This run uses the ASAP7 PDK with modified .lib files. The gates' delay, capacitance and power values were changed, so the results differ from those of the original ASAP7. The other PDK files (.lef, .gds, wire RC) are unchanged.

$ cat src/rtl/baser_257b_pkg.sv
// Widths, enums and the shared 257b encoder used by the BASE-R 257b generator and checker.
package baser_257b_pkg;

    localparam int DATA_WIDTH      = 64;
    localparam int TC_DATA_WIDTH   = 4 * DATA_WIDTH;
    localparam int SH_WIDTH        = 1;
    localparam int TC_WIDTH        = TC_DATA_WIDTH + SH_WIDTH;
    localparam int CNT_WIDTH       = 32;

    localparam logic [7:0] DATA_CHAR_PATTERN = 8'hAA;
    localparam logic [7:0] CTRL_CHAR_PATTERN = 8'h55;

    localparam logic [3:0] MASK_ALL_DATA = 4'hF;
    localparam logic [3:0] MASK_ALL_CTRL = 4'h0;
    localparam logic [3:0] MASK_ALT_ODD  = 4'hE;

    typedef enum logic [1:0] {
        MODE_DATA = 2'd0,
        MODE_CTRL = 2'd1,
        MODE_ALT  = 2'd2,
        MODE_USER = 2'd3
    } mode_e;

    typedef enum logic [1:0] {
        ST_IDLE = 2'd0,
        ST_RUN  = 2'd1,
        ST_DONE = 2'd2
    } state_e;

    function automatic logic [3:0] block_mask(mode_e mode, logic [3:0] user_mask, logic odd_index);
        logic [3:0] m;
        m = MASK_ALL_DATA;
        case (mode)
            MODE_DATA: m = MASK_ALL_DATA;
            MODE_CTRL: m = MASK_ALL_CTRL;
            MODE_ALT:  m = odd_index ? MASK_ALT_ODD : MASK_ALL_DATA;
            default:   m = user_mask;
        endcase
        return m;
    endfunction

    // The first control block is written as a full 64b word and its top nibble is then
    // overwritten by the next block (or falls into the 4 spare bits when it is last).
    function automatic logic [TC_WIDTH-1:0] build_257b(logic [3:0] mask);
        logic [TC_WIDTH+3:0]   word;
        logic [DATA_WIDTH-1:0] data_blk;
        logic [DATA_WIDTH-1:0] ctrl_blk;
        logic [8:0]            pos;
        logic                  ctrl_seen;
        data_blk  = {8{DATA_CHAR_PATTERN}};
        ctrl_blk  = {8{CTRL_CHAR_PATTERN}};
        word      = '0;
        pos       = 9'd5;
        ctrl_seen = 1'b0;
        if (mask == MASK_ALL_DATA) begin
            word = {4'b0000, {4{data_blk}}, 1'b1};
        end else begin
            word[4:1] = mask;
            for (int k = 0; k < 4; k++) begin
                if (mask[k]) begin
                    word[pos +: DATA_WIDTH] = data_blk;
                    pos = pos + 9'd64;
                end else begin
                    word[pos +: DATA_WIDTH] = ctrl_blk;
                    pos = pos + (ctrl_seen ? 9'd64 : 9'd60);
                    ctrl_seen = 1'b1;
                end
            end
        end
        return word[TC_WIDTH-1:0];
    endfunction

endpackage

$ cat src/rtl/baser_257b_block_builder.sv
// Combinational 257b word builder: block-type mask plus fixed byte patterns -> transcoded word.
module baser_257b_block_builder
    import baser_257b_pkg::*;
(
    input  logic [3:0]          mask_i,
    output logic [TC_WIDTH-1:0] tx_coded_o
);

    assign tx_coded_o = build_257b(mask_i);

endmodule

$ cat src/rtl/baser_257b_generator.sv
// 257b transcoded BASE-R traffic generator: burst FSM, ready/valid output and per-class counters.
// Optional error injection (extra ports i_err_period/o_inj_count) when BASER_257B_ERR_INJECT_EN is defined.
//
//  state   | meaning
//  --------+--------------------------------------------------------------
//  ST_IDLE | waiting for i_start; o_valid low
//  ST_RUN  | presenting a block each cycle; advances on o_valid&&i_ready
//  ST_DONE | one-cycle o_done pulse, then back to ST_IDLE
module baser_257b_generator
    import baser_257b_pkg::*;
(
    input  logic                 clk,
    input  logic                 i_rst,
`ifdef BASER_257B_ERR_INJECT_EN
    input  logic [15:0]          i_err_period,
    output logic [31:0]          o_inj_count,
`endif
    input  logic                 i_start,
    input  logic                 i_stop,
    input  logic [1:0]           i_mode,
    input  logic [3:0]           i_ctrl_mask,
    input  logic [31:0]          i_num_blocks,
    input  logic                 i_ready,
    output logic [TC_WIDTH-1:0]  o_tx_coded,
    output logic                 o_valid,
    output logic                 o_done,
    output logic [31:0]          o_block_count,
    output logic [31:0]          o_data_count,
    output logic [31:0]          o_ctrl_count
);

    state_e                 state_q, state_d;
    mode_e                  mode_q, mode_d;
    logic [3:0]             user_mask_q, user_mask_d;
    logic [CNT_WIDTH-1:0]   num_q, num_d;
    logic [CNT_WIDTH-1:0]   idx_q, idx_d;
    logic                   stop_q, stop_d;
    logic [3:0]             cur_mask_q, cur_mask_d;
    logic                   cur_inj_q, cur_inj_d;
    logic [TC_WIDTH-1:0]    tx_q, tx_d;
    logic [CNT_WIDTH-1:0]   blk_cnt_q, data_cnt_q, ctrl_cnt_q;

    logic                   accept;
    logic                   last_block;
    logic                   issue_first;
    logic                   issue_next;
    logic [CNT_WIDTH-1:0]   next_idx;
    logic [3:0]             next_mask;
    logic                   next_inj;
    logic [TC_WIDTH-1:0]    built_word;
    logic [TC_WIDTH-1:0]    next_word;

    assign accept     = (state_q == ST_RUN) && i_ready;
    assign last_block = (num_q != '0) && (idx_q == num_q - 32'd1);
    assign next_idx   = (state_q == ST_IDLE) ? '0 : idx_q + 32'd1;

    // In IDLE the first block is built straight from the inputs being captured this cycle.
    always_comb begin
        if (state_q == ST_IDLE) begin
            next_mask = block_mask(mode_e'(i_mode), i_ctrl_mask, 1'b0);
        end else begin
            next_mask = block_mask(mode_q, user_mask_q, next_idx[0]);
        end
    end

    baser_257b_block_builder u_builder (
        .mask_i     (next_mask),
        .tx_coded_o (built_word)
    );

`ifdef BASER_257B_ERR_INJECT_EN
    logic [15:0]          period_q;
    logic [15:0]          err_cnt_q;
    logic [15:0]          next_err_cnt;
    logic [15:0]          active_period;
    logic [CNT_WIDTH-1:0] inj_cnt_q;

    // err_cnt counts down the blocks remaining until the next injected one.
    always_comb begin
        active_period = (state_q == ST_IDLE) ? i_err_period : period_q;
        if (state_q == ST_IDLE) begin
            next_err_cnt = i_err_period - 16'd1;
        end else if (err_cnt_q == '0) begin
            next_err_cnt = period_q - 16'd1;
        end else begin
            next_err_cnt = err_cnt_q - 16'd1;
        end
        next_inj = (active_period != '0) && (next_err_cnt == '0);
    end

    always_ff @(posedge clk) begin
        if (i_rst) begin
            period_q  <= '0;
            err_cnt_q <= '0;
        end else if (issue_first) begin
            period_q  <= i_err_period;
            err_cnt_q <= next_err_cnt;
        end else if (issue_next) begin
            err_cnt_q <= next_err_cnt;
        end
    end

    always_ff @(posedge clk) begin
        if (i_rst) begin
            inj_cnt_q <= '0;
        end else if (accept && cur_inj_q) begin
            inj_cnt_q <= inj_cnt_q + 32'd1;
        end
    end

    assign o_inj_count = inj_cnt_q;
`else
    assign next_inj = 1'b0;
`endif

    assign next_word = next_inj ? {built_word[TC_WIDTH-1:5], 4'hF, 1'b0} : built_word;

    always_comb begin
        state_d     = state_q;
        mode_d      = mode_q;
        user_mask_d = user_mask_q;
        num_d       = num_q;
        idx_d       = idx_q;
        stop_d      = stop_q;
        cur_mask_d  = cur_mask_q;
        cur_inj_d   = cur_inj_q;
        tx_d        = tx_q;
        issue_first = 1'b0;
        issue_next  = 1'b0;
        unique case (state_q)
            ST_IDLE: begin
                if (i_start) begin
                    state_d     = ST_RUN;
                    mode_d      = mode_e'(i_mode);
                    user_mask_d = i_ctrl_mask;
                    num_d       = i_num_blocks;
                    idx_d       = '0;
                    stop_d      = i_stop;
                    issue_first = 1'b1;
                end
            end
            ST_RUN: begin
                if (accept) begin
                    if (last_block || stop_q || i_stop) begin
                        state_d = ST_DONE;
                        stop_d  = 1'b0;
                    end else begin
                        idx_d      = next_idx;
                        issue_next = 1'b1;
                    end
                end else if (i_stop) begin
                    stop_d = 1'b1;
                end
            end
            ST_DONE: begin
                state_d = ST_IDLE;
            end
            default: begin
                state_d = ST_IDLE;
            end
        endcase
        if (issue_first || issue_next) begin
            cur_mask_d = next_mask;
            cur_inj_d  = next_inj;
            tx_d       = next_word;
        end
    end

    always_ff @(posedge clk) begin
        if (i_rst) begin
            state_q     <= ST_IDLE;
            mode_q      <= MODE_DATA;
            user_mask_q <= '0;
            num_q       <= '0;
            idx_q       <= '0;
            stop_q      <= 1'b0;
            cur_mask_q  <= '0;
            cur_inj_q   <= 1'b0;
            tx_q        <= '0;
        end else begin
            state_q     <= state_d;
            mode_q      <= mode_d;
            user_mask_q <= user_mask_d;
            num_q       <= num_d;
            idx_q       <= idx_d;
            stop_q      <= stop_d;
            cur_mask_q  <= cur_mask_d;
            cur_inj_q   <= cur_inj_d;
            tx_q        <= tx_d;
        end
    end

    // Injected blocks are deliberately excluded from the data/control classes.
    always_ff @(posedge clk) begin
        if (i_rst) begin
            blk_cnt_q  <= '0;
            data_cnt_q <= '0;
            ctrl_cnt_q <= '0;
        end else if (accept) begin
            blk_cnt_q <= blk_cnt_q + 32'd1;
            if (!cur_inj_q) begin
                if (cur_mask_q == MASK_ALL_DATA) begin
                    data_cnt_q <= data_cnt_q + 32'd1;
                end else begin
                    ctrl_cnt_q <= ctrl_cnt_q + 32'd1;
                end
            end
        end
    end

    assign o_tx_coded    = tx_q;
    assign o_valid       = (state_q == ST_RUN);
    assign o_done        = (state_q == ST_DONE);
    assign o_block_count = blk_cnt_q;
    assign o_data_count  = data_cnt_q;
    assign o_ctrl_count  = ctrl_cnt_q;

endmodule

$ cat config.mk
export PLATFORM = asap7
export DESIGN_NAME = baser_257b_generator
export DESIGN_NICKNAME = d
export VERILOG_FILES = /design/src/rtl/baser_257b_pkg.sv /design/src/rtl/baser_257b_block_builder.sv /design/src/rtl/baser_257b_generator.sv
export SDC_FILE = /design/constraint.sdc
export NUM_CORES = 1
export LEC_CHECK = 0
export BC_NLDM_LIB_FILES = /design/modified/asap7sc7p5t_AO_RVT_FF_nldm_211120.lib /design/modified/asap7sc7p5t_INVBUF_RVT_FF_nldm_220122.lib /design/modified/asap7sc7p5t_OA_RVT_FF_nldm_211120.lib /design/modified/asap7sc7p5t_SIMPLE_RVT_FF_nldm_211120.lib /design/modified/asap7sc7p5t_SEQ_RVT_FF_nldm_220123.lib
export BUFFER_PORTS_ARGS = -buffer_cell BUFx2_ASAP7_75t_R
export CAP_MARGIN = 10
export CORE_MARGIN = 1
export CORE_UTILIZATION = 30
export CORNER = BC
export CTS_CLUSTER_DIAMETER = 20
export DETAILED_ROUTE_END_ITERATION = 10
export PLACE_DENSITY = 0.62
export RECOVER_POWER = 50
export SLEW_MARGIN = 10
export SYNTH_ARGS = -nofsm -noshare
export SYNTH_HDL_FRONTEND = slang
export SYNTH_HIERARCHICAL = 1
export SYNTH_MINIMUM_KEEP_SIZE = 0
export SYNTH_SLANG_ARGS = --single-unit
$ cat constraint.sdc
# times in ps, capacitances in fF
create_clock -name clk -period 294 [get_ports clk]
set_clock_uncertainty 15 [all_clocks]
set_input_delay 73.5 -clock clk [delete_from_list [all_inputs] [get_ports clk]]
set_output_delay 73.5 -clock clk [all_outputs]
set_load 1 [all_outputs]
$ cat asap7_excerpts/config.mk
# Some lines of asap7/config.mk
# A value set with ?= is a default, which the design's own settings replace.
export DONT_USE_CELLS          = *x1p*_ASAP7* *xp*_ASAP7*
export DONT_USE_CELLS          += SDF* ICG*
export PLACE_DENSITY ?= 0.60
export MIN_ROUTING_LAYER       ?= M2
export MIN_CLK_ROUTING_LAYER   ?= M4
export MAX_ROUTING_LAYER       ?= M7
$ cat asap7_excerpts/tech.lef
# Some lines of asap7/lef/asap7_tech_1x_201209.lef
LAYER M1
  TYPE ROUTING ;
  DIRECTION VERTICAL ;
  PITCH 0.036 ;
  WIDTH 0.018 ;
END M1
LAYER M2
  TYPE ROUTING ;
  DIRECTION HORIZONTAL ;
  WIDTH 0.018 ;
  PITCH 0.045 0.036 ;
END M2
LAYER M3
  TYPE ROUTING ;
  DIRECTION VERTICAL ;
  PITCH 0.036 ;
  WIDTH 0.018 ;
END M3
LAYER M4
  TYPE ROUTING ;
  DIRECTION HORIZONTAL ;
  PITCH 0.048 ;
  WIDTH 0.024 ;
END M4
LAYER M5
  TYPE ROUTING ;
  DIRECTION VERTICAL ;
  PITCH 0.048 ;
  WIDTH 0.024 ;
END M5
LAYER M6
  TYPE ROUTING ;
  DIRECTION HORIZONTAL ;
  PITCH 0.064 ;
  WIDTH 0.032 ;
END M6
LAYER M7
  TYPE ROUTING ;
  DIRECTION VERTICAL ;
  PITCH 0.064 ;
  WIDTH 0.032 ;
  TYPE ROUTING ;
  DIRECTION VERTICAL ;
END M7
# Some lines of asap7/lef/asap7sc7p5t_28_R_1x_220121a.lef
SITE asap7sc7p5t
  CLASS CORE ;
  SIZE 0.054 BY 0.270 ;
END asap7sc7p5t
$ cat asap7_excerpts/setRC.tcl
# Some lines of asap7/setRC.tcl
# kohm/um and fF/um, for estimates until the routed wires are extracted.
set_layer_rc -layer M2 -resistance 4.62311E-02 -capacitance 1.84542E-01
set_layer_rc -layer M3 -resistance 3.63251E-02 -capacitance 1.53955E-01
set_layer_rc -layer M4 -resistance 2.03083E-02 -capacitance 1.89434E-01
set_layer_rc -layer M5 -resistance 1.93005E-02 -capacitance 1.71593E-01
set_layer_rc -layer M6 -resistance 1.18619E-02 -capacitance 1.76146E-01
set_layer_rc -layer M7 -resistance 1.25311E-02 -capacitance 1.47030E-01
set_wire_rc -signal -resistance 3.23151E-02 -capacitance 1.73323E-01
set_wire_rc -clock -resistance 5.13971E-02 -capacitance 1.44549E-01
$ cat asap7_excerpts/modified/cells.lib
/* Modified .lib (not the original ASAP7 values) */
/* An excerpt, not the whole library; the values are the modified ones that the flow read. It holds,
   for a selection of cell families, the type with the most total area after synthesis of the first
   run. It also covers part of the worst setup path after layout of the first run. Some of that
   path's arcs have their delay table, with only the index points near the path's slews and loads.
   The other tables are samples, cut to their first index points. All files have the units and
   conditions of the first. Everything else is left out. */
/* /design/modified/asap7sc7p5t_AO_RVT_FF_nldm_211120.lib (modified) */
library (asap7sc7p5t_AO_RVT_FF_nldm_211120) {
  delay_model : table_lookup;
  capacitive_load_unit (1,ff);
  leakage_power_unit : "1pW";
  time_unit : "1ps";
  voltage_unit : "1V";
  nom_voltage : 0.77;
  lu_table_template (delay_template_7x7_x1) {
    variable_1 : input_net_transition;
    variable_2 : total_output_net_capacitance;
  }
  cell (AO21x1_ASAP7_75t_R) {
    area : 0.08748;
    leakage_power () {
      value : 186.994;
    }
    pin (Y) {
      direction : output;
      function : "(A1 * A2) + (B)";
    }
    pin (A1) {
      direction : input;
      capacitance : 0.533207;
      rise_capacitance : 0.533207;
      fall_capacitance : 0.525973;
    }
    pin (A2) {
      direction : input;
      capacitance : 0.545389;
      rise_capacitance : 0.545389;
      fall_capacitance : 0.545241;
    }
    pin (B) {
      direction : input;
      capacitance : 0.545638;
      rise_capacitance : 0.539063;
      fall_capacitance : 0.545638;
    }
  }
  cell (AO21x2_ASAP7_75t_R) {
    area : 0.10206;
    pin (Y) {
      direction : output;
      function : "(A1 * A2) + (B)";
      timing () {
        related_pin : "A1";
        timing_sense : positive_unate;
        timing_type : combinational;
        cell_fall (delay_template_7x7_x1) {
          index_1 ("5, 10, 20");
          index_2 ("2.88, 5.76, 11.52");
          values ( \
            "19.3561, 23.3394, 30.3565", \
            "20.7136, 24.7175, 31.743", \
            "23.7611, 27.7489, 34.6082" \
          );
        }
      }
    }
    pin (A1) {
      direction : input;
      capacitance : 0.532886;
      rise_capacitance : 0.532886;
      fall_capacitance : 0.5271;
    }
    pin (A2) {
      direction : input;
      capacitance : 0.54658;
      rise_capacitance : 0.546515;
      fall_capacitance : 0.54658;
    }
    pin (B) {
      direction : input;
      capacitance : 0.546797;
      rise_capacitance : 0.54061;
      fall_capacitance : 0.546797;
    }
  }
}
/* /design/modified/asap7sc7p5t_INVBUF_RVT_FF_nldm_220122.lib (modified) */
library (asap7sc7p5t_INVBUF_RVT_FF_nldm_211120) {
  lu_table_template (delay_template_7x7_x1) {
    variable_1 : input_net_transition;
    variable_2 : total_output_net_capacitance;
  }
  power_lut_template (power_template_7x7_x1) {
    variable_1 : input_transition_time;
    variable_2 : total_output_net_capacitance;
  }
  cell (BUFx12f_ASAP7_75t_R) {
    area : 0.26244;
    pin (Y) {
      direction : output;
      function : "A";
      timing () {
        related_pin : "A";
        timing_sense : positive_unate;
        timing_type : combinational;
        cell_fall (delay_template_7x7_x1) {
          index_1 ("10, 20, 40");
          index_2 ("5.76, 11.52, 23.04");
          values ( \
            "9.69836, 10.9221, 12.9778", \
            "11.8053, 13.0385, 15.1063", \
            "14.857, 16.1534, 18.2897" \
          );
        }
      }
    }
    pin (A) {
      direction : input;
      capacitance : 3.01803;
      rise_capacitance : 3.01803;
      fall_capacitance : 3.01242;
    }
  }
  cell (BUFx2_ASAP7_75t_R) {
    area : 0.0729;
    leakage_power () {
      value : 212.228;
    }
    pin (Y) {
      direction : output;
      function : "A";
      internal_power () {
        related_pin : "A";
        rise_power (power_template_7x7_x1) {
          index_1 ("5, 10");
          index_2 ("1.44, 2.88");
          values ( \
            "0.16898, 0.176692", \
            "0.163922, 0.170637" \
          );
        }
      }
    }
    pin (A) {
      direction : input;
      capacitance : 0.669369;
      rise_capacitance : 0.669369;
      fall_capacitance : 0.668979;
    }
  }
  cell (INVx1_ASAP7_75t_R) {
    area : 0.04374;
    leakage_power () {
      value : 58.0568;
    }
    pin (Y) {
      direction : output;
      function : "!A";
      timing () {
        related_pin : "A";
        timing_sense : negative_unate;
        timing_type : combinational;
        cell_rise (delay_template_7x7_x1) {
          index_1 ("5, 10");
          index_2 ("0.72, 1.44");
          values ( \
            "4.11845, 5.68443", \
            "5.29046, 7.01793" \
          );
        }
      }
    }
    pin (A) {
      direction : input;
      capacitance : 0.786273;
      rise_capacitance : 0.78623;
      fall_capacitance : 0.786273;
    }
  }
}
/* /design/modified/asap7sc7p5t_OA_RVT_FF_nldm_211120.lib (modified) */
library (asap7sc7p5t_OA_RVT_FF_nldm_211120) {
  lu_table_template (delay_template_7x7_x1) {
    variable_1 : input_net_transition;
    variable_2 : total_output_net_capacitance;
  }
  power_lut_template (power_template_7x7_x1) {
    variable_1 : input_transition_time;
    variable_2 : total_output_net_capacitance;
  }
  cell (OA211x2_ASAP7_75t_R) {
    area : 0.11664;
    leakage_power () {
      value : 167.002;
    }
    pin (Y) {
      direction : output;
      function : "(A1 * B * C) + (A2 * B * C)";
      timing () {
        related_pin : "A2";
        timing_sense : positive_unate;
        timing_type : combinational;
        cell_fall (delay_template_7x7_x1) {
          index_1 ("20, 40");
          index_2 ("1.44, 2.88");
          values ( \
            "21.8257, 24.1105", \
            "26.4489, 28.7151" \
          );
        }
      }
      internal_power () {
        related_pin : "C";
        when : "(!A1 * A2 * B)";
        rise_power (power_template_7x7_x1) {
          index_1 ("5, 10");
          index_2 ("1.44, 2.88, 5.76");
          values ( \
            "0.188659, 0.193591, 0.201182", \
            "0.18691, 0.191675, 0.199331" \
          );
        }
      }
    }
    pin (A1) {
      direction : input;
      capacitance : 0.454579;
      rise_capacitance : 0.450777;
      fall_capacitance : 0.454579;
    }
    pin (A2) {
      direction : input;
      capacitance : 0.479152;
      rise_capacitance : 0.478856;
      fall_capacitance : 0.479152;
    }
    pin (B) {
      direction : input;
      capacitance : 0.367094;
      rise_capacitance : 0.367094;
      fall_capacitance : 0.361444;
    }
    pin (C) {
      direction : input;
      capacitance : 0.375699;
      rise_capacitance : 0.375699;
      fall_capacitance : 0.368879;
    }
  }
}
/* /design/modified/asap7sc7p5t_SIMPLE_RVT_FF_nldm_211120.lib (modified) */
library (asap7sc7p5t_SIMPLE_RVT_FF_nldm_250407) {
  lu_table_template (delay_template_7x7) {
    variable_1 : input_net_transition;
    variable_2 : total_output_net_capacitance;
  }
  cell (AND3x1_ASAP7_75t_R) {
    area : 0.08748;
    cell_leakage_power : 149.599;
    leakage_power () {
      value : 149.599;
    }
    pin (Y) {
      direction : output;
      function : "(A * B * C)";
    }
    pin (A) {
      direction : input;
      capacitance : 0.620656;
      rise_capacitance : 0.619801;
      fall_capacitance : 0.620656;
    }
    pin (B) {
      direction : input;
      capacitance : 0.581825;
      rise_capacitance : 0.581825;
      fall_capacitance : 0.571212;
    }
    pin (C) {
      direction : input;
      capacitance : 0.613146;
      rise_capacitance : 0.613146;
      fall_capacitance : 0.601804;
    }
  }
  cell (AND5x1_ASAP7_75t_R) {
    area : 0.11664;
    pin (Y) {
      direction : output;
      function : "(A * B * C * D * E)";
      timing () {
        related_pin : "B";
        timing_sense : positive_unate;
        timing_type : combinational;
        cell_rise (delay_template_7x7) {
          index_1 ("5, 10, 20");
          index_2 ("5.76, 11.52");
          values ( \
            "29.9714, 41.7656", \
            "30.6948, 42.4763", \
            "32.1692, 43.9607" \
          );
        }
      }
    }
    pin (A) {
      direction : input;
      capacitance : 0.537492;
      rise_capacitance : 0.535718;
      fall_capacitance : 0.537492;
    }
    pin (B) {
      direction : input;
      capacitance : 0.494987;
      rise_capacitance : 0.494987;
      fall_capacitance : 0.485363;
    }
    pin (C) {
      direction : input;
      capacitance : 0.493645;
      rise_capacitance : 0.493645;
      fall_capacitance : 0.483162;
    }
    pin (D) {
      direction : input;
      capacitance : 0.493339;
      rise_capacitance : 0.493339;
      fall_capacitance : 0.482282;
    }
    pin (E) {
      direction : input;
      capacitance : 0.532385;
      rise_capacitance : 0.532385;
      fall_capacitance : 0.520502;
    }
  }
  cell (NAND2x1_ASAP7_75t_R) {
    area : 0.08748;
    cell_leakage_power : 108.804;
    leakage_power () {
      value : 108.804;
    }
    pin (Y) {
      direction : output;
      function : "(!A) + (!B)";
      timing () {
        related_pin : "A";
        timing_sense : negative_unate;
        timing_type : combinational;
        cell_rise (delay_template_7x7) {
          index_1 ("5, 10");
          index_2 ("0.72, 1.44");
          values ( \
            "4.80806, 6.04946", \
            "5.82427, 7.07308" \
          );
        }
      }
    }
    pin (A) {
      direction : input;
      capacitance : 1.19767;
      rise_capacitance : 1.19767;
      fall_capacitance : 1.16029;
    }
    pin (B) {
      direction : input;
      capacitance : 1.19941;
      rise_capacitance : 1.19762;
      fall_capacitance : 1.19941;
    }
  }
  cell (NOR2x1_ASAP7_75t_R) {
    area : 0.08748;
    cell_leakage_power : 108.26;
    leakage_power () {
      value : 108.26;
    }
    pin (Y) {
      direction : output;
      function : "(!A * !B)";
      timing () {
        related_pin : "A";
        timing_sense : negative_unate;
        timing_type : combinational;
        cell_rise (delay_template_7x7) {
          index_1 ("5, 10");
          index_2 ("0.72, 1.44");
          values ( \
            "6.45256, 8.24906", \
            "7.61158, 9.46542" \
          );
        }
      }
    }
    pin (A) {
      direction : input;
      capacitance : 0.893341;
      rise_capacitance : 0.863255;
      fall_capacitance : 0.893341;
    }
    pin (B) {
      direction : input;
      capacitance : 0.905436;
      rise_capacitance : 0.905436;
      fall_capacitance : 0.903829;
    }
  }
  cell (OR2x2_ASAP7_75t_R) {
    area : 0.08748;
    cell_leakage_power : 246.706;
    leakage_power () {
      value : 246.706;
    }
    pin (Y) {
      direction : output;
      function : "(A) + (B)";
    }
    pin (A) {
      direction : input;
      capacitance : 0.539672;
      rise_capacitance : 0.52782;
      fall_capacitance : 0.539672;
    }
    pin (B) {
      direction : input;
      capacitance : 0.537719;
      rise_capacitance : 0.537719;
      fall_capacitance : 0.537183;
    }
  }
  cell (OR5x1_ASAP7_75t_R) {
    area : 0.11664;
    pin (Y) {
      direction : output;
      function : "(A) + (B) + (C) + (D) + (E)";
      timing () {
        related_pin : "D";
        timing_sense : positive_unate;
        timing_type : combinational;
        cell_fall (delay_template_7x7) {
          index_1 ("5, 10");
          index_2 ("1.44, 2.88");
          values ( \
            "24.9588, 28.7235", \
            "25.6415, 29.3965" \
          );
        }
      }
    }
    pin (A) {
      direction : input;
      capacitance : 0.5333;
      rise_capacitance : 0.5333;
      fall_capacitance : 0.53151;
    }
    pin (B) {
      direction : input;
      capacitance : 0.491129;
      rise_capacitance : 0.480419;
      fall_capacitance : 0.491129;
    }
    pin (C) {
      direction : input;
      capacitance : 0.489246;
      rise_capacitance : 0.478015;
      fall_capacitance : 0.489246;
    }
    pin (D) {
      direction : input;
      capacitance : 0.489627;
      rise_capacitance : 0.477525;
      fall_capacitance : 0.489627;
    }
    pin (E) {
      direction : input;
      capacitance : 0.52795;
      rise_capacitance : 0.515077;
      fall_capacitance : 0.52795;
    }
  }
  cell (XNOR2x2_ASAP7_75t_R) {
    area : 0.16038;
    cell_leakage_power : 206.849;
    leakage_power () {
      value : 206.849;
    }
    pin (Y) {
      direction : output;
      function : "(A * B) + (!A * !B)";
      timing () {
        related_pin : "B";
        timing_sense : non_unate;
        timing_type : combinational;
        cell_rise (delay_template_7x7) {
          index_1 ("10, 20, 40");
          index_2 ("1.44, 2.88");
          values ( \
            "16.746, 18.4909", \
            "18.7744, 20.5182", \
            "21.5477, 23.2933" \
          );
        }
      }
    }
    pin (A) {
      direction : input;
      capacitance : 1.21211;
      rise_capacitance : 1.20493;
      fall_capacitance : 1.21211;
    }
    pin (B) {
      direction : input;
      capacitance : 1.13606;
      rise_capacitance : 1.13606;
      fall_capacitance : 1.0284;
    }
  }
}
/* /design/modified/asap7sc7p5t_SEQ_RVT_FF_nldm_220123.lib (modified) */
library (asap7sc7p5t_SEQ_RVT_FF_nldm_220123) {
  lu_table_template (delay_template_7x7) {
    variable_1 : input_net_transition;
    variable_2 : total_output_net_capacitance;
  }
  power_lut_template (passive_power_template_7x1) {
    variable_1 : input_transition_time;
  }
  cell (DFFHQNx1_ASAP7_75t_R) {
    area : 0.2916;
    leakage_power () {
      value : 281.805;
    }
    pin (QN) {
      direction : output;
      function : "IQN";
    }
    pin (CLK) {
      direction : input;
      capacitance : 0.54289;
      rise_capacitance : 0.538147;
      fall_capacitance : 0.54289;
      internal_power () {
        when : "(!D * !QN)";
        fall_power (passive_power_template_7x1) {
          index_1 ("5, 10");
          values ( \
            "0.744537, 0.738527" \
          );
        }
      }
    }
    pin (D) {
      direction : input;
      capacitance : 0.646204;
      rise_capacitance : 0.646204;
      fall_capacitance : 0.644026;
    }
    ff (IQN,IQNN) {
      clocked_on : "CLK";
      next_state : "!D";
    }
  }
  cell (DFFHQNx2_ASAP7_75t_R) {
    area : 0.30618;
    pin (QN) {
      direction : output;
      function : "IQN";
      timing () {
        related_pin : "CLK";
        timing_sense : non_unate;
        timing_type : rising_edge;
        cell_rise (delay_template_7x7) {
          index_1 ("5, 10, 20");
          index_2 ("1.44, 2.88");
          values ( \
            "42.5218, 46.6849", \
            "44.214, 48.3746", \
            "47.0088, 51.1689" \
          );
        }
      }
    }
    pin (CLK) {
      direction : input;
      capacitance : 0.542837;
      rise_capacitance : 0.538112;
      fall_capacitance : 0.542837;
    }
    pin (D) {
      direction : input;
      capacitance : 0.646415;
      rise_capacitance : 0.646415;
      fall_capacitance : 0.644209;
    }
    ff (IQN,IQNN) {
      clocked_on : "CLK";
      next_state : "!D";
    }
  }
}
# results with the modified .lib
The excerpt's cells in the synthesized netlist of the first run:

Instances and area
* DFFHQNx1: count 430, total area 125.388 um^2
* BUFx2: count 669, total area 48.770 um^2
* OA211x2: count 307, total area 35.808 um^2
* OR2x2: count 299, total area 26.157 um^2
* INVx1: count 409, total area 17.890 um^2
* XNOR2x2: count 59, total area 9.462 um^2
* AND3x1: count 102, total area 8.923 um^2
* NAND2x1: count 94, total area 8.223 um^2
* AO21x1: count 41, total area 3.587 um^2
* OR5x1: count 21, total area 2.449 um^2
* NOR2x1: count 23, total area 2.012 um^2
* AND5x1: count 12, total area 1.400 um^2
* AO21x2: count 1, total area 0.102 um^2
* types not in the excerpt (28): count 291, total area 31.741 um^2
* total: count 2758, total area 321.912 um^2

Cell delays on the worst setup path of the routed design of the first run:

Extracted parasitics: loads include the wires, and delays are computed at the effective capacitance, not at the whole load.

* path kind: register -> register
* clock arrival at the launching flip-flop: 56.3 ps

Arcs
* DFFHQNx2: arc CLK->QN, edge in and out rise->rise, input wire delay 0.0 ps, slew at the input 13.3 ps, output load 1.93 fF, arc delay 46.5 ps
* AND5x2: arc C->Y, edge in and out rise->rise, input wire delay 0.1 ps, slew at the input 18.1 ps, output load 4.22 fF, arc delay 25.3 ps
* BUFx3: arc A->Y, edge in and out rise->rise, input wire delay 0.4 ps, slew at the input 15.3 ps, output load 3.81 fF, arc delay 11.8 ps
* AND5x1: arc B->Y, edge in and out rise->rise, input wire delay 0.4 ps, slew at the input 8.1 ps, output load 1.18 fF, arc delay 21.0 ps
* XNOR2x2: arc B->Y, edge in and out rise->rise, input wire delay 0.1 ps, slew at the input 10.9 ps, output load 1.51 fF, arc delay 16.9 ps
* XNOR2x2: arc B->Y, edge in and out rise->fall, input wire delay 0.2 ps, slew at the input 7.0 ps, output load 0.66 fF, arc delay 18.2 ps
* OR3x1: arc C->Y, edge in and out fall->fall, input wire delay 0.0 ps, slew at the input 5.4 ps, output load 0.56 fF, arc delay 14.0 ps
* OR5x1: arc D->Y, edge in and out fall->fall, input wire delay 0.0 ps, slew at the input 5.5 ps, output load 2.51 fF, arc delay 27.6 ps
* BUFx3: arc A->Y, edge in and out fall->fall, input wire delay 0.6 ps, slew at the input 15.9 ps, output load 3.16 fF, arc delay 12.2 ps
* AO21x2: arc A1->Y, edge in and out fall->fall, input wire delay 0.1 ps, slew at the input 6.3 ps, output load 3.17 fF, arc delay 20.0 ps
* BUFx6f: arc A->Y, edge in and out fall->fall, input wire delay 0.2 ps, slew at the input 12.7 ps, output load 21.05 fF, arc delay 12.6 ps
* BUFx12f: arc A->Y, edge in and out fall->fall, input wire delay 7.3 ps, slew at the input 27.8 ps, output load 21.42 fF, arc delay 12.9 ps
* OA211x2: arc A2->Y, edge in and out fall->fall, input wire delay 11.1 ps, slew at the input 36.1 ps, output load 0.69 fF, arc delay 24.4 ps

* arrival: 340.4 ps
* data required time: 326.9 ps
* path slack: -13.5 ps

# results with the modified .lib
==> key figures, run 1 <==
Timing
  – Max-slew violation count: 0
  – Total negative setup slack: -1401 ps
  – Fin crit share: 105%
  – Final min period: 307 ps
  – Hold Vio Cnt, Final: 0
  – Final setup violation count: 235
  – Max_slew headroom: 29.7%
  – RSZ-0062 raised after global routing: yes
  – Final setup margin: -13.5 ps
  – Fmax: 3.25 GHz
  – Worst hold slack: 12.5 ps
  – Least-Margin Pin Slew: 225 ps

Power
  – Peak supply drop: 9.20 mV
  – Comb power frac: 21.1%
  – Pwr/cell area: 15200 nW/um^2
  – Sw frac: 28.5%
  – Clk network pwr share: 29.1%
  – Seq pwr share: 49.8%
  – Leakage: 468 nW
  – NetSw: 1.47 mW
  – P_int: 3.67 mW
  – Total Power: 5.14 mW

Layout
  – Final Core Density: 31.7%
  – Area grow syn2layout: 5.15%
  – Non-filler cells, final: 2983
  – Net count, final: 2709
  – Share of layout cells above drive strength 1: 51.5%
  – Register area: 125 um^2
  – Multi-input gate area: 129 um^2
  – Antenna fix cells: 0
  – Post-route cell area: 339 um^2
  – Fill cells: 4795

Clock network
  – Root Driver: BUFx8
  – Num CTS Buffers: 23
  – H-tree depth: 1
  – TritonCTS sink count: 430
  – CTS tree: done
  – Clk slew on worst S/H paths: 15 ps
  – Clk Latency, worst-skew pair: 57 ps
  – Maximum clock path buffer count: 3

Yosys
  – Most used DFF post-synth: DFFHQNx1
  – Post-Syn Area: 322 um^2
  – Synth top area cells: DFFHQNx1 (39%), BUFx2 (15%), OA211x2 (11%)
  – Net Count, Synth: 2801
  – Avg Cell Area, Syn: 0.117 um^2
  – Yosys reg bits: 430
  – Gate Count Post-Synth: 2758
  – Async SR Flop Fraction: 0%
  – Share of the synthesized area in the top cell type: 39.0%
  – Yosys warns: 33
  – Sequential share of the synthesized area: 39.0%
  – Area leader, netlist: DFFHQNx1
  – Yosys cell types: 41

Route
  – Via/cell ratio: 6.85
  – Routed Antenna Nets: 0
  – Final Routed Wirelength: 6850 um
  – Via count: 20.4k
  – Routed length per instance: 2.30 um
  – DRC Markers: 0
  – Drt first-iter violations: 524
  – DR pass1 iterations: 4

Job
  – Total of max-cap violations: 0

Placement
  – Post-placement cell count: 2926
  – Worst slack, placed: -14.3 ps
  – Port Buffer Count: 397
  – Detail Placement HPWL: 4930 um
  – Placed cell areas: 325 um^2
  – Placer Congestion: 0.546

Floorplanning
  – Die width: 34.8 um
  – IO Pins: 398
  – Initial Util: 30.1%
  – Die Area: 1210 um^2
  – Core area: 1070 um^2
  – Standard-cell rows: 121
  – Die H: 34.8 um

Global routing
  – Overflow after GRT: 0
  – Number of global-route vias before repair: 17.8k
  – First-pass GRT wire length: 10000 um
  – Global-route M2 utilization: 15.7%
  – M4 usage: 2.09%
  – Pin count of the biggest net entering global routing: 102
  – GRT M3 Usage: 12.1%
  – GRT Overall Usage: 6.44%
  – GRT busiest layer: M2

Worst setup path
  – Critical path required time: 327 ps
  – Crit start category: flop
  – CP Class: flop to flop
  – Critical path arrival: 340 ps
  – Max Fanout on Critical Path: 33
  – Setup crit end kind: flop

Worst hold path
  – Worst hold path class: input pin to flop

Status
  – Run status: complete, but fails checks
  – Failing checks: negative setup slack
==> state kept, by name, summed over array words and instances, names as in the netlist <==
signal / cells
user_mask_q: 4
stop_q: 1
cur_mask_q: 4
o_data_count: 32
state_q: 2
idx_q: 32
o_block_count: 32
o_ctrl_count: 32
num_q: 32
o_tx_coded: 257
mode_q: 2
==> metal layers <==
layer | up-vias | part of all wire [%] | wire (um)
M1 | 8161 | - | -
M2 | 11000 | 42 | 2850
M3 | 1025 | 45 | 3080
M4 | 239 | 9.0 | 618
M5 | 4 | 4.4 | 299
M6 | 0 | 0 | 0
M7 | - | 0 | 0
==> cells in the final DEF (no fill, tap or decap), drive strengths merged, types with 6 or more instances in the layout <==
cell type / instances
DFFHQN: 430
AO32: 6
OA21: 14
OR3: 60
NAND2: 94
OAI21: 30
OR4: 29
BUF: 592
AOI21: 22
AND5: 14
XOR2: 10
INV: 414
AND4: 26
OR5: 23
OA211: 307
AND3: 102
XNOR2: 63
OR2: 301
AO21: 42
AND2: 60
NOR2: 23
==> synthesized netlist by cell type, types with 2 or more instances <==
| library cell | n |
|---|---|
| XNOR2x2 | 59 |
| OA21x2 | 14 |
| NOR2x1 | 23 |
| NAND2x1 | 94 |
| NAND3x1 | 2 |
| OR2x2 | 299 |
| BUFx3 | 6 |
| AOI211x1 | 3 |
| AO32x1 | 6 |
| OR2x4 | 2 |
| OR4x1 | 26 |
| AOI21x1 | 22 |
| OAI21x1 | 30 |
| XOR2x2 | 10 |
| OA211x2 | 307 |
| AO211x2 | 2 |
| AND4x1 | 26 |
| AND5x1 | 12 |
| OR5x2 | 2 |
| INVx1 | 409 |
| OR3x1 | 52 |
| AOI22x1 | 3 |
| AND2x2 | 58 |
| AND3x1 | 102 |
| BUFx2 | 669 |
| DFFHQNx1 | 430 |
| OR4x2 | 3 |
| NOR3x1 | 2 |
| AND5x2 | 2 |
| OR3x4 | 8 |
| AO21x1 | 41 |
| AND2x4 | 2 |
| XNOR2x1 | 4 |
| OR5x1 | 21 |
==> critical path, stage by stage, from the launching register on <==
cell and delay [ps]:
DFFHQNx2 47, AND5x2 25, BUFx3 12, AND5x1 21, XNOR2x2 17, XNOR2x2 18
OR3x1 14, OR5x1 28, BUFx3 12, AO21x2 20, BUFx6f 13, BUFx12f 13
OA211x2 24
==> cells by family after synthesis <==
logic type,after synthesis,share of synthesized area (%)
simple gates,736,21.0
xor+xnor,73,3.66
flops,430,39.0
compound gates,433,15.5
buf+inv,1086,20.9
==> layout make-up <==
type / instances / area share [%]
clock inverter: 6 / 0.345
sequential: 430 / 37.1
clock buffer: 33 / 2.50
inverter: 410 / 5.35
tap: 303 / 2.61
multi-input combinational: 1242 / 38.2
timing repair buffer: 559 / 13.9
==> repair_timing <==
action                     in CTS  in global routing
hold buffers                    0                  0
setup endpoints to repair     206                280
resized for setup              27                 21
gates cloned                    2                  6
pin swaps                      33                  6
setup buffers                   6                  4
==> power groups by stage <==
stage,combinational (mW),sequential [mW],clock (mW)
6_report,1.08,2.56,1.49
5_1_grt,1.15,2.56,1.58
4_1_cts,1.08,2.56,1.52
3_5_place_dp,1.05,2.62,0
3_3_place_gp,1.05,2.62,0
2_1_floorplan,1.07,2.63,0
==> final timing paths <==
kind	from	slack, ps	end	cells after the start
worst min-delay path	i_num_blocks[30]	13	num_q[30]$_SDFFE_PP0P_	2
worst max register to register	num_q[2]$_SDFFE_PP0P_	-13	o_tx_coded[64]$_SDFFE_PP0P_	12
worst max-delay path	num_q[2]$_SDFFE_PP0P_	-13	o_tx_coded[64]$_SDFFE_PP0P_	12
worst min register to register	o_data_count[8]$_SDFFE_PP0P_	27	o_data_count[8]$_SDFFE_PP0P_	1
(Power assumes the default switching activity.)
==> inputs of run 2 (changes only) <==
--- a/config.mk
+++ b/config.mk
@@ -13,7 +13,6 @@
 export CORNER = BC
 export CTS_CLUSTER_DIAMETER = 20
 export DETAILED_ROUTE_END_ITERATION = 10
-export PLACE_DENSITY = 0.62
 export RECOVER_POWER = 50
 export SLEW_MARGIN = 10
 export SYNTH_ARGS = -nofsm -noshare
# results with the modified .lib
==> run 2 against run 1 <==
  * Die area unchanged
  * Register-to-register slack improved by 3 ps
  * Count of clock-buffer cells in the layout is 2 lower
  * Cell count increased by 0.20%
  * Via count is 1.1% lower
  * Worst setup slack improved by 3.4 ps
  * Power fell by 0.48%
  * Utilization barely moved
  * Combinational power barely moved
  * Largest cell class unchanged
  * The run still ends with negative setup slack unresolved
  * Global-route usage is essentially flat
  * Sequential share of layout area is essentially flat
==> key figures, run 2 (synthesized netlist as in run 1, its figures left out) <==
Power
  – Pwr/cell area: 15100 nW/um^2 (was 15200 nW/um^2)
  – Peak supply drop: 9.86 mV (was 9.20 mV)
  – Leakage: 467 nW (was 468 nW)

Clock network
  – Clk slew on worst S/H paths: 12 ps (was 15 ps)
  – Maximum clock path buffer count: 3 (unchanged)
  – Num CTS Buffers: 23 (unchanged)
  – Root Driver: BUFx8 (unchanged)
  – Clk Latency, worst-skew pair: 58 ps (was 57 ps)
  – CTS tree: done (unchanged)
  – CTS Hold Bufs: 0 (unchanged)
  – TritonCTS sink count: 430 (unchanged)
  – H-tree depth: 1 (unchanged)

Worst setup path
  – Critical path required time: 319 ps (was 327 ps)
  – Slowest Stage Delay on Critical Path: 46 ps (was 47 ps)
  – Critical path arrival: 329 ps (was 340 ps)
  – Setup crit end kind: flop (unchanged)
  – CP Cell Sequence: BUFx3 -> AND4x1 -> XNOR2x2 -> OR5x1 -> OR3x1 -> OR4x1 -> OR5x1 -> AOI21x1 -> BUFx6f -> BUFx12f -> BUFx12f -> OR2x2 -> OA211x2 (was AND5x2 -> BUFx3 -> AND5x1 -> XNOR2x2 -> XNOR2x2 -> OR3x1 -> OR5x1 -> BUFx3 -> AO21x2 -> BUFx6f -> BUFx12f -> OA211x2)
  – CP max-delay cell: DFFHQNx2 (unchanged)
  – CP Class: flop to flop (unchanged)
  – Max Fanout on Critical Path: 23 (was 33)
  – Crit start category: flop (unchanged)

Timing
  – Max_slew headroom: 50.8% (was 29.7%)
  – Fin crit share: 103% (was 105%)
  – Total negative setup slack: -695 ps (was -1401 ps)
  – Final setup margin: -10.1 ps (was -13.5 ps)
  – Final min period: 304 ps (was 307 ps)
  – Hold Vio Cnt, Final: 0 (unchanged)
  – Final setup violation count: 208 (was 235)
  – RSZ-0062 raised after global routing: yes (unchanged)
  – Least-Margin Pin Slew: 158 ps (was 225 ps)
  – Fmax: 3.29 GHz (was 3.25 GHz)
  – Max-slew violation count: 0 (unchanged)

Route
  – DR pass1 iterations: 4 (unchanged)
  – Routed Antenna Nets: 0 (unchanged)
  – Via/cell ratio: 6.76 (was 6.85)
  – Final Routed Wirelength: 6790 um (was 6850 um)
  – Drt first-iter violations: 580 (was 524)
  – Routed length per instance: 2.27 um (was 2.30 um)
  – DRC Markers: 0 (unchanged)
  – Via count: 20.2k (was 20.4k)

Placement
  – Placed cell areas: 327 um^2 (was 325 um^2)
  – Placer Congestion: 0.536 (was 0.546)
  – Detail Placement HPWL: 4980 um (was 4930 um)
  – Port Buffer Count: 397 (unchanged)
  – Post-placement cell count: 2939 (was 2926)

Floorplanning
  – IO Pins: 398 (unchanged)
  – Initial Util: 30.1% (unchanged)
  – Die Area: 1210 um^2 (unchanged)
  – Core area: 1070 um^2 (unchanged)
  – Die width: 34.8 um (unchanged)
  – Die H: 34.8 um (unchanged)
  – Standard-cell rows: 121 (unchanged)

Global routing
  – Number of global-route vias before repair: 18.1k (was 17.8k)
  – Overflow after GRT: 0 (unchanged)
  – GRT Overall Usage: 6.45% (was 6.44%)
  – First-pass GRT wire length: 10100 um (was 10000 um)
  – Pin count of the biggest net entering global routing: 94 (was 102)

Layout
  – Commonest non-fill, non-tap cell in the layout: DFFHQNx1 (unchanged)
  – Antenna fix cells: 0 (unchanged)
  – Non-filler cells, final: 2989 (was 2983)
  – Area grow syn2layout: 5.16% (was 5.15%)
  – Flip-flop count of the largest register after layout: 257 (unchanged)
  – Share of layout cells above drive strength 1: 51.6% (was 51.5%)
  – Fill cells: 4873 (was 4795)
  – Post-route cell area: 339 um^2 (about the same)
  – Commonest non-fill, non-tap cells in the layout: DFFHQNx1 (426), BUFx2 (410), INVx1 (407) (was DFFHQNx1 (426), BUFx2 (413), INVx1 (407))
  – Net count, final: 2714 (was 2709)

Status
  – Failing checks: negative setup slack (unchanged)
  – Run status: complete, but fails checks (unchanged)

Job
  – Total of max-cap violations: 0 (unchanged)

Worst hold path
  – Worst hold path class: input pin to flop (unchanged)
==> run 2: cell types whose count changed in the layout (fill, tap and decap cells not counted), sizes merged <==
cell	delta
BUF	+3
INV	+3
==> run 2: what timing repair did <==
item | 4_1_cts | 5_1_grt
cloned | 4 | 1
setup buffers | 2 | 4
setup endpoints to repair | 248 | 262
resized for setup | 18 | 13
endpoints found under the hold margin | 0 | 0
pin swaps | 2 | 7
==> run 2: final cells by class <==
type,instances,area [um^2],share of cell area (%)
tap,303,8.84,2.61
sequential,430,125,37.1
clock buffer,31,8.14,2.40
timing repair buffer,564,47.1,13.9
clock inverter,9,1.33,0.392
inverter,410,18.1,5.35
multi-input combinational,1242,130,38.3
==> run 2: critical path: cells and delay by family, from the launching register on <==
family | cells | cell delay, ps
and+or+nand+nor | 6 | 117
buffers and inverters | 4 | 47
DFF | 1 | 46
AOI/OAI and AO/OA | 2 | 30
xor gates and xnor gates | 1 | 19
==> run 2: path summary, 6_finish.rpt <==
| check | from | to | cells after the start | slack [ps] |
|---|---|---|---|---|
| max | num_q[1]$_SDFFE_PP0P_ | o_tx_coded[176]$_SDFFE_PP0P_ | 13 | -10 |
| min | i_num_blocks[23] | num_q[23]$_SDFFE_PP0P_ | 2 | 12 |
| max reg2reg | num_q[1]$_SDFFE_PP0P_ | o_tx_coded[176]$_SDFFE_PP0P_ | 13 | -10 |
| min reg2reg | o_data_count[8]$_SDFFE_PP0P_ | o_data_count[8]$_SDFFE_PP0P_ | 1 | 26 |
==> run 2: through the flow <==
step / utilization (%) / power, mW / worst slack (ps) / hold WS [ps]
5_1_grt: 31.7 / 5.27 / -12.9 / 5.96
4_1_cts: 31.6 / 5.15 / -8.39 / 5.00
3_5_place_dp: 30.6 / 3.69 / -11.7 / 25.7
2_1_floorplan: - / 3.70 / -14.6 / 23.6
3_3_place_gp: 30.6 / 3.69 / -12.4 / 25.7
6_report: 31.7 / 5.11 / -10.1 / 12.4
==> run 2: power by group <==
| part | switching [mW] | internal [mW] | total [mW] | leakage, nW |
|---|---|---|---|---|
| Sequential | 0.0627 | 2.49 | 2.56 | 131 |
| Clock | 0.862 | 0.610 | 1.47 | 20.8 |
| Combinational | 0.537 | 0.546 | 1.08 | 316 |
| Total | 1.46 | 3.65 | 5.11 | 467 |
==> run 2: metal layers <==
metal,global-route usage (%),wire length [um]
M7,0,0
M6,0,0
M5,1.67,305
M4,2.09,606
M3,12.1,3040
M2,15.8,2850
==> inputs of run 3 (changes only) <==
--- a/config.mk
+++ b/config.mk
@@ -13,7 +13,6 @@
 export CORNER = BC
 export CTS_CLUSTER_DIAMETER = 20
 export DETAILED_ROUTE_END_ITERATION = 10
-export RECOVER_POWER = 50
 export SLEW_MARGIN = 10
 export SYNTH_ARGS = -nofsm -noshare
 export SYNTH_HDL_FRONTEND = slang
# results with the modified .lib
==> run 3 against run 2 <==
  * The run still ends with negative setup slack unresolved
  * Largest cell class unchanged
  * Final area about the same
  * Non-clock buffer count unchanged
  * Flip-flop and latch count unchanged
  * Highest routed layer unchanged
  * Critical path type unchanged
  * Clock power about the same
  * Fmax about the same
  * First-iteration DRC count down 5.3%
  * Combinational power is essentially flat
  * Die area unchanged
  * Routed wire length shrank 0.16%
==> key figures, run 3 (synthesized netlist as in run 1, its figures left out) <==
Status
  – Failing checks: negative setup slack (unchanged)
  – Run status: complete, but fails checks (unchanged)

Timing
  – Hold Vio Cnt, Final: 0 (unchanged)
  – Least-Margin Pin Slew: 162 ps (was 158 ps)
  – Fin crit share: 103% (about the same)
  – Final min period: 304 ps (about the same)
  – Final setup margin: -9.96 ps (was -10.1 ps)
  – Final setup violation count: 178 (was 208)
  – Max-slew violation count: 0 (unchanged)
  – Max_slew headroom: 49.2% (was 50.8%)
  – RSZ-0062 raised after global routing: yes (unchanged)
  – Fmax: 3.29 GHz (about the same)

Worst setup path
  – Max Fanout on Critical Path: 23 (unchanged)
  – CP Class: flop to flop (unchanged)
  – Critical path arrival: 329 ps (about the same)
  – Setup crit end kind: flop (unchanged)
  – Crit. Startpoint: num_q[1]$_SDFFE_PP0P_ (unchanged)
  – Critical path required time: 319 ps (about the same)
  – Crit start category: flop (unchanged)
  – Reg-to-Reg Start: num_q[1]$_SDFFE_PP0P_ (unchanged)

Layout
  – Commonest non-fill, non-tap cell in the layout: DFFHQNx1 (unchanged)
  – Area grow syn2layout: 5.21% (was 5.16%)
  – Share of layout cells above drive strength 1: 51.6% (about the same)
  – Net count, final: 2714 (unchanged)
  – Non-filler cells, final: 2989 (unchanged)
  – Final Core Density: 31.7% (about the same)
  – Antenna fix cells: 0 (unchanged)
  – Fill cells: 4868 (was 4873)
  – Flip-flop count of the largest register after layout: 257 (unchanged)
  – Commonest non-fill, non-tap cells in the layout: DFFHQNx1 (426), INVx1 (407), BUFx2 (400) (was DFFHQNx1 (426), BUFx2 (410), INVx1 (407))

Job
  – Total of max-cap violations: 0 (unchanged)

Floorplanning
  – Die width: 34.8 um (unchanged)
  – Core area: 1070 um^2 (unchanged)
  – Die Area: 1210 um^2 (unchanged)
  – Standard-cell rows: 121 (unchanged)
  – Initial Util: 30.1% (unchanged)
  – IO Pins: 398 (unchanged)
  – Die H: 34.8 um (unchanged)

Global routing
  – Number of global-route vias before repair: 18.1k (unchanged)
  – Overflow after GRT: 0 (unchanged)
  – GRT Overall Usage: 6.45% (unchanged)
  – First-pass GRT wire length: 10100 um (unchanged)
  – Pin count of the biggest net entering global routing: 94 (unchanged)

Placement
  – Worst slack, placed: -11.7 ps (unchanged)
  – Port Buffer Count: 397 (unchanged)
  – Post-placement cell count: 2939 (unchanged)
  – Detail Placement HPWL: 4980 um (unchanged)
  – Placer Congestion: 0.536 (unchanged)

Worst hold path
  – Worst hold path class: input pin to flop (unchanged)
  – Hold path startpoint: i_num_blocks[23] (unchanged)

Route
  – Routed length on M3: 3040 um (about the same)
  – Routed M2 length: 2840 um (was 2850 um)
  – Via/cell ratio: 6.77 (was 6.76)
  – Routed length per instance: 2.27 um (about the same)
  – Routed Antenna Nets: 0 (unchanged)
  – Via count: 20.2k (about the same)
  – DRC Markers: 0 (unchanged)
  – Drt first-iter violations: 549 (was 580)
  – Final Routed Wirelength: 6780 um (was 6790 um)
  – WL M4: 599 um (was 606 um)
  – DR pass1 iterations: 4 (unchanged)

Clock network
  – H-tree depth: 1 (unchanged)
  – Root Driver: BUFx8 (unchanged)
  – TritonCTS sink count: 430 (unchanged)
  – Maximum clock path buffer count: 3 (unchanged)
  – Clk slew on worst S/H paths: 12 ps (about the same)
  – Num CTS Buffers: 23 (unchanged)
  – CTS tree: done (unchanged)
  – Clk Latency, worst-skew pair: 58 ps (about the same)

Power
  – Total Power: 5.11 mW (about the same)
  – Leakage: 469 nW (was 467 nW)
  – Pwr/cell area: 15100 nW/um^2 (about the same)
  – Peak supply drop: 9.86 mV (about the same)
## run 3: cell count changes in the layout (fill, tap and decap cells not counted)
cell / previous run / this run
OR4x2: 2 / 3
BUFx3: 109 / 119
BUFx2: 410 / 400
OR4x1: 27 / 26
OR5x2: 1 / 2
OR5x1: 22 / 21
## run 3: repair_timing
item	4_1_cts	5_1_grt
cloned	4	1
pin swaps	2	7
endpoints found under the setup margin	248	262
gates resized for setup	18	13
setup buffers	2	4
hold endpoints to repair	0	0
hold buffers	0	0
## run 3: critical path, cell delays in order, from the launching register on
cell      delay, ps
DFFHQNx2         46
BUFx3            14
AND4x1           17
XNOR2x2          19
OR5x1            24
OR3x1            15
OR4x1            19
OR5x1            30
AOI21x1          14
BUFx6f           12
BUFx12f          11
BUFx12f          10
OR2x2            12
OA211x2          15
## run 3: worst paths after layout
check	cells past startpoint	endpoint	slack (ps)
max	13	o_tx_coded[194]$_SDFFE_PP0P_	-10
min	2	num_q[23]$_SDFFE_PP0P_	12
max reg2reg	13	o_tx_coded[194]$_SDFFE_PP0P_	-10
min reg2reg	1	o_data_count[8]$_SDFFE_PP0P_	26
## run 3: layout make-up
type / count / area [um^2] / share of cell area (%)
clock buffers: 31 / 8.14 / 2.40
clock inverters: 9 / 1.33 / 0.392
inverters: 410 / 18.1 / 5.34
multi-input cells: 1242 / 130 / 38.3
flip-flops and latches: 430 / 125 / 37.0
well taps: 303 / 8.84 / 2.61
repair buffers: 564 / 47.3 / 14.0
## run 3: layer usage
metal	part of all wire [%]	vias to the layer above	GRT usage, %
M7	0	-	0
M5	4.5	0	1.67
M1	-	8175	-
M3	45	924	12.1
M4	8.8	238	2.09
M2	42	10900	15.8
M6	0	0	0
## run 3: power breakdown
part	total (mW)	internal, mW	switching (mW)
registers	2.56	2.49	0.0628
clock network	1.47	0.610	0.862
logic	1.08	0.546	0.537
total	5.11	3.65	1.46
## run 3: metrics by stage
step | hold WS [ps] | area [um^2] | setup TNS (ps)
floorplan | 23.6 | 328 | -1242
global placement | 25.7 | 327 | -453
detailed placement | 25.7 | 327 | -492
CTS | 5.00 | 338 | -1173
global route | 5.96 | 339 | -2201
finish | 12.4 | 339 | -576
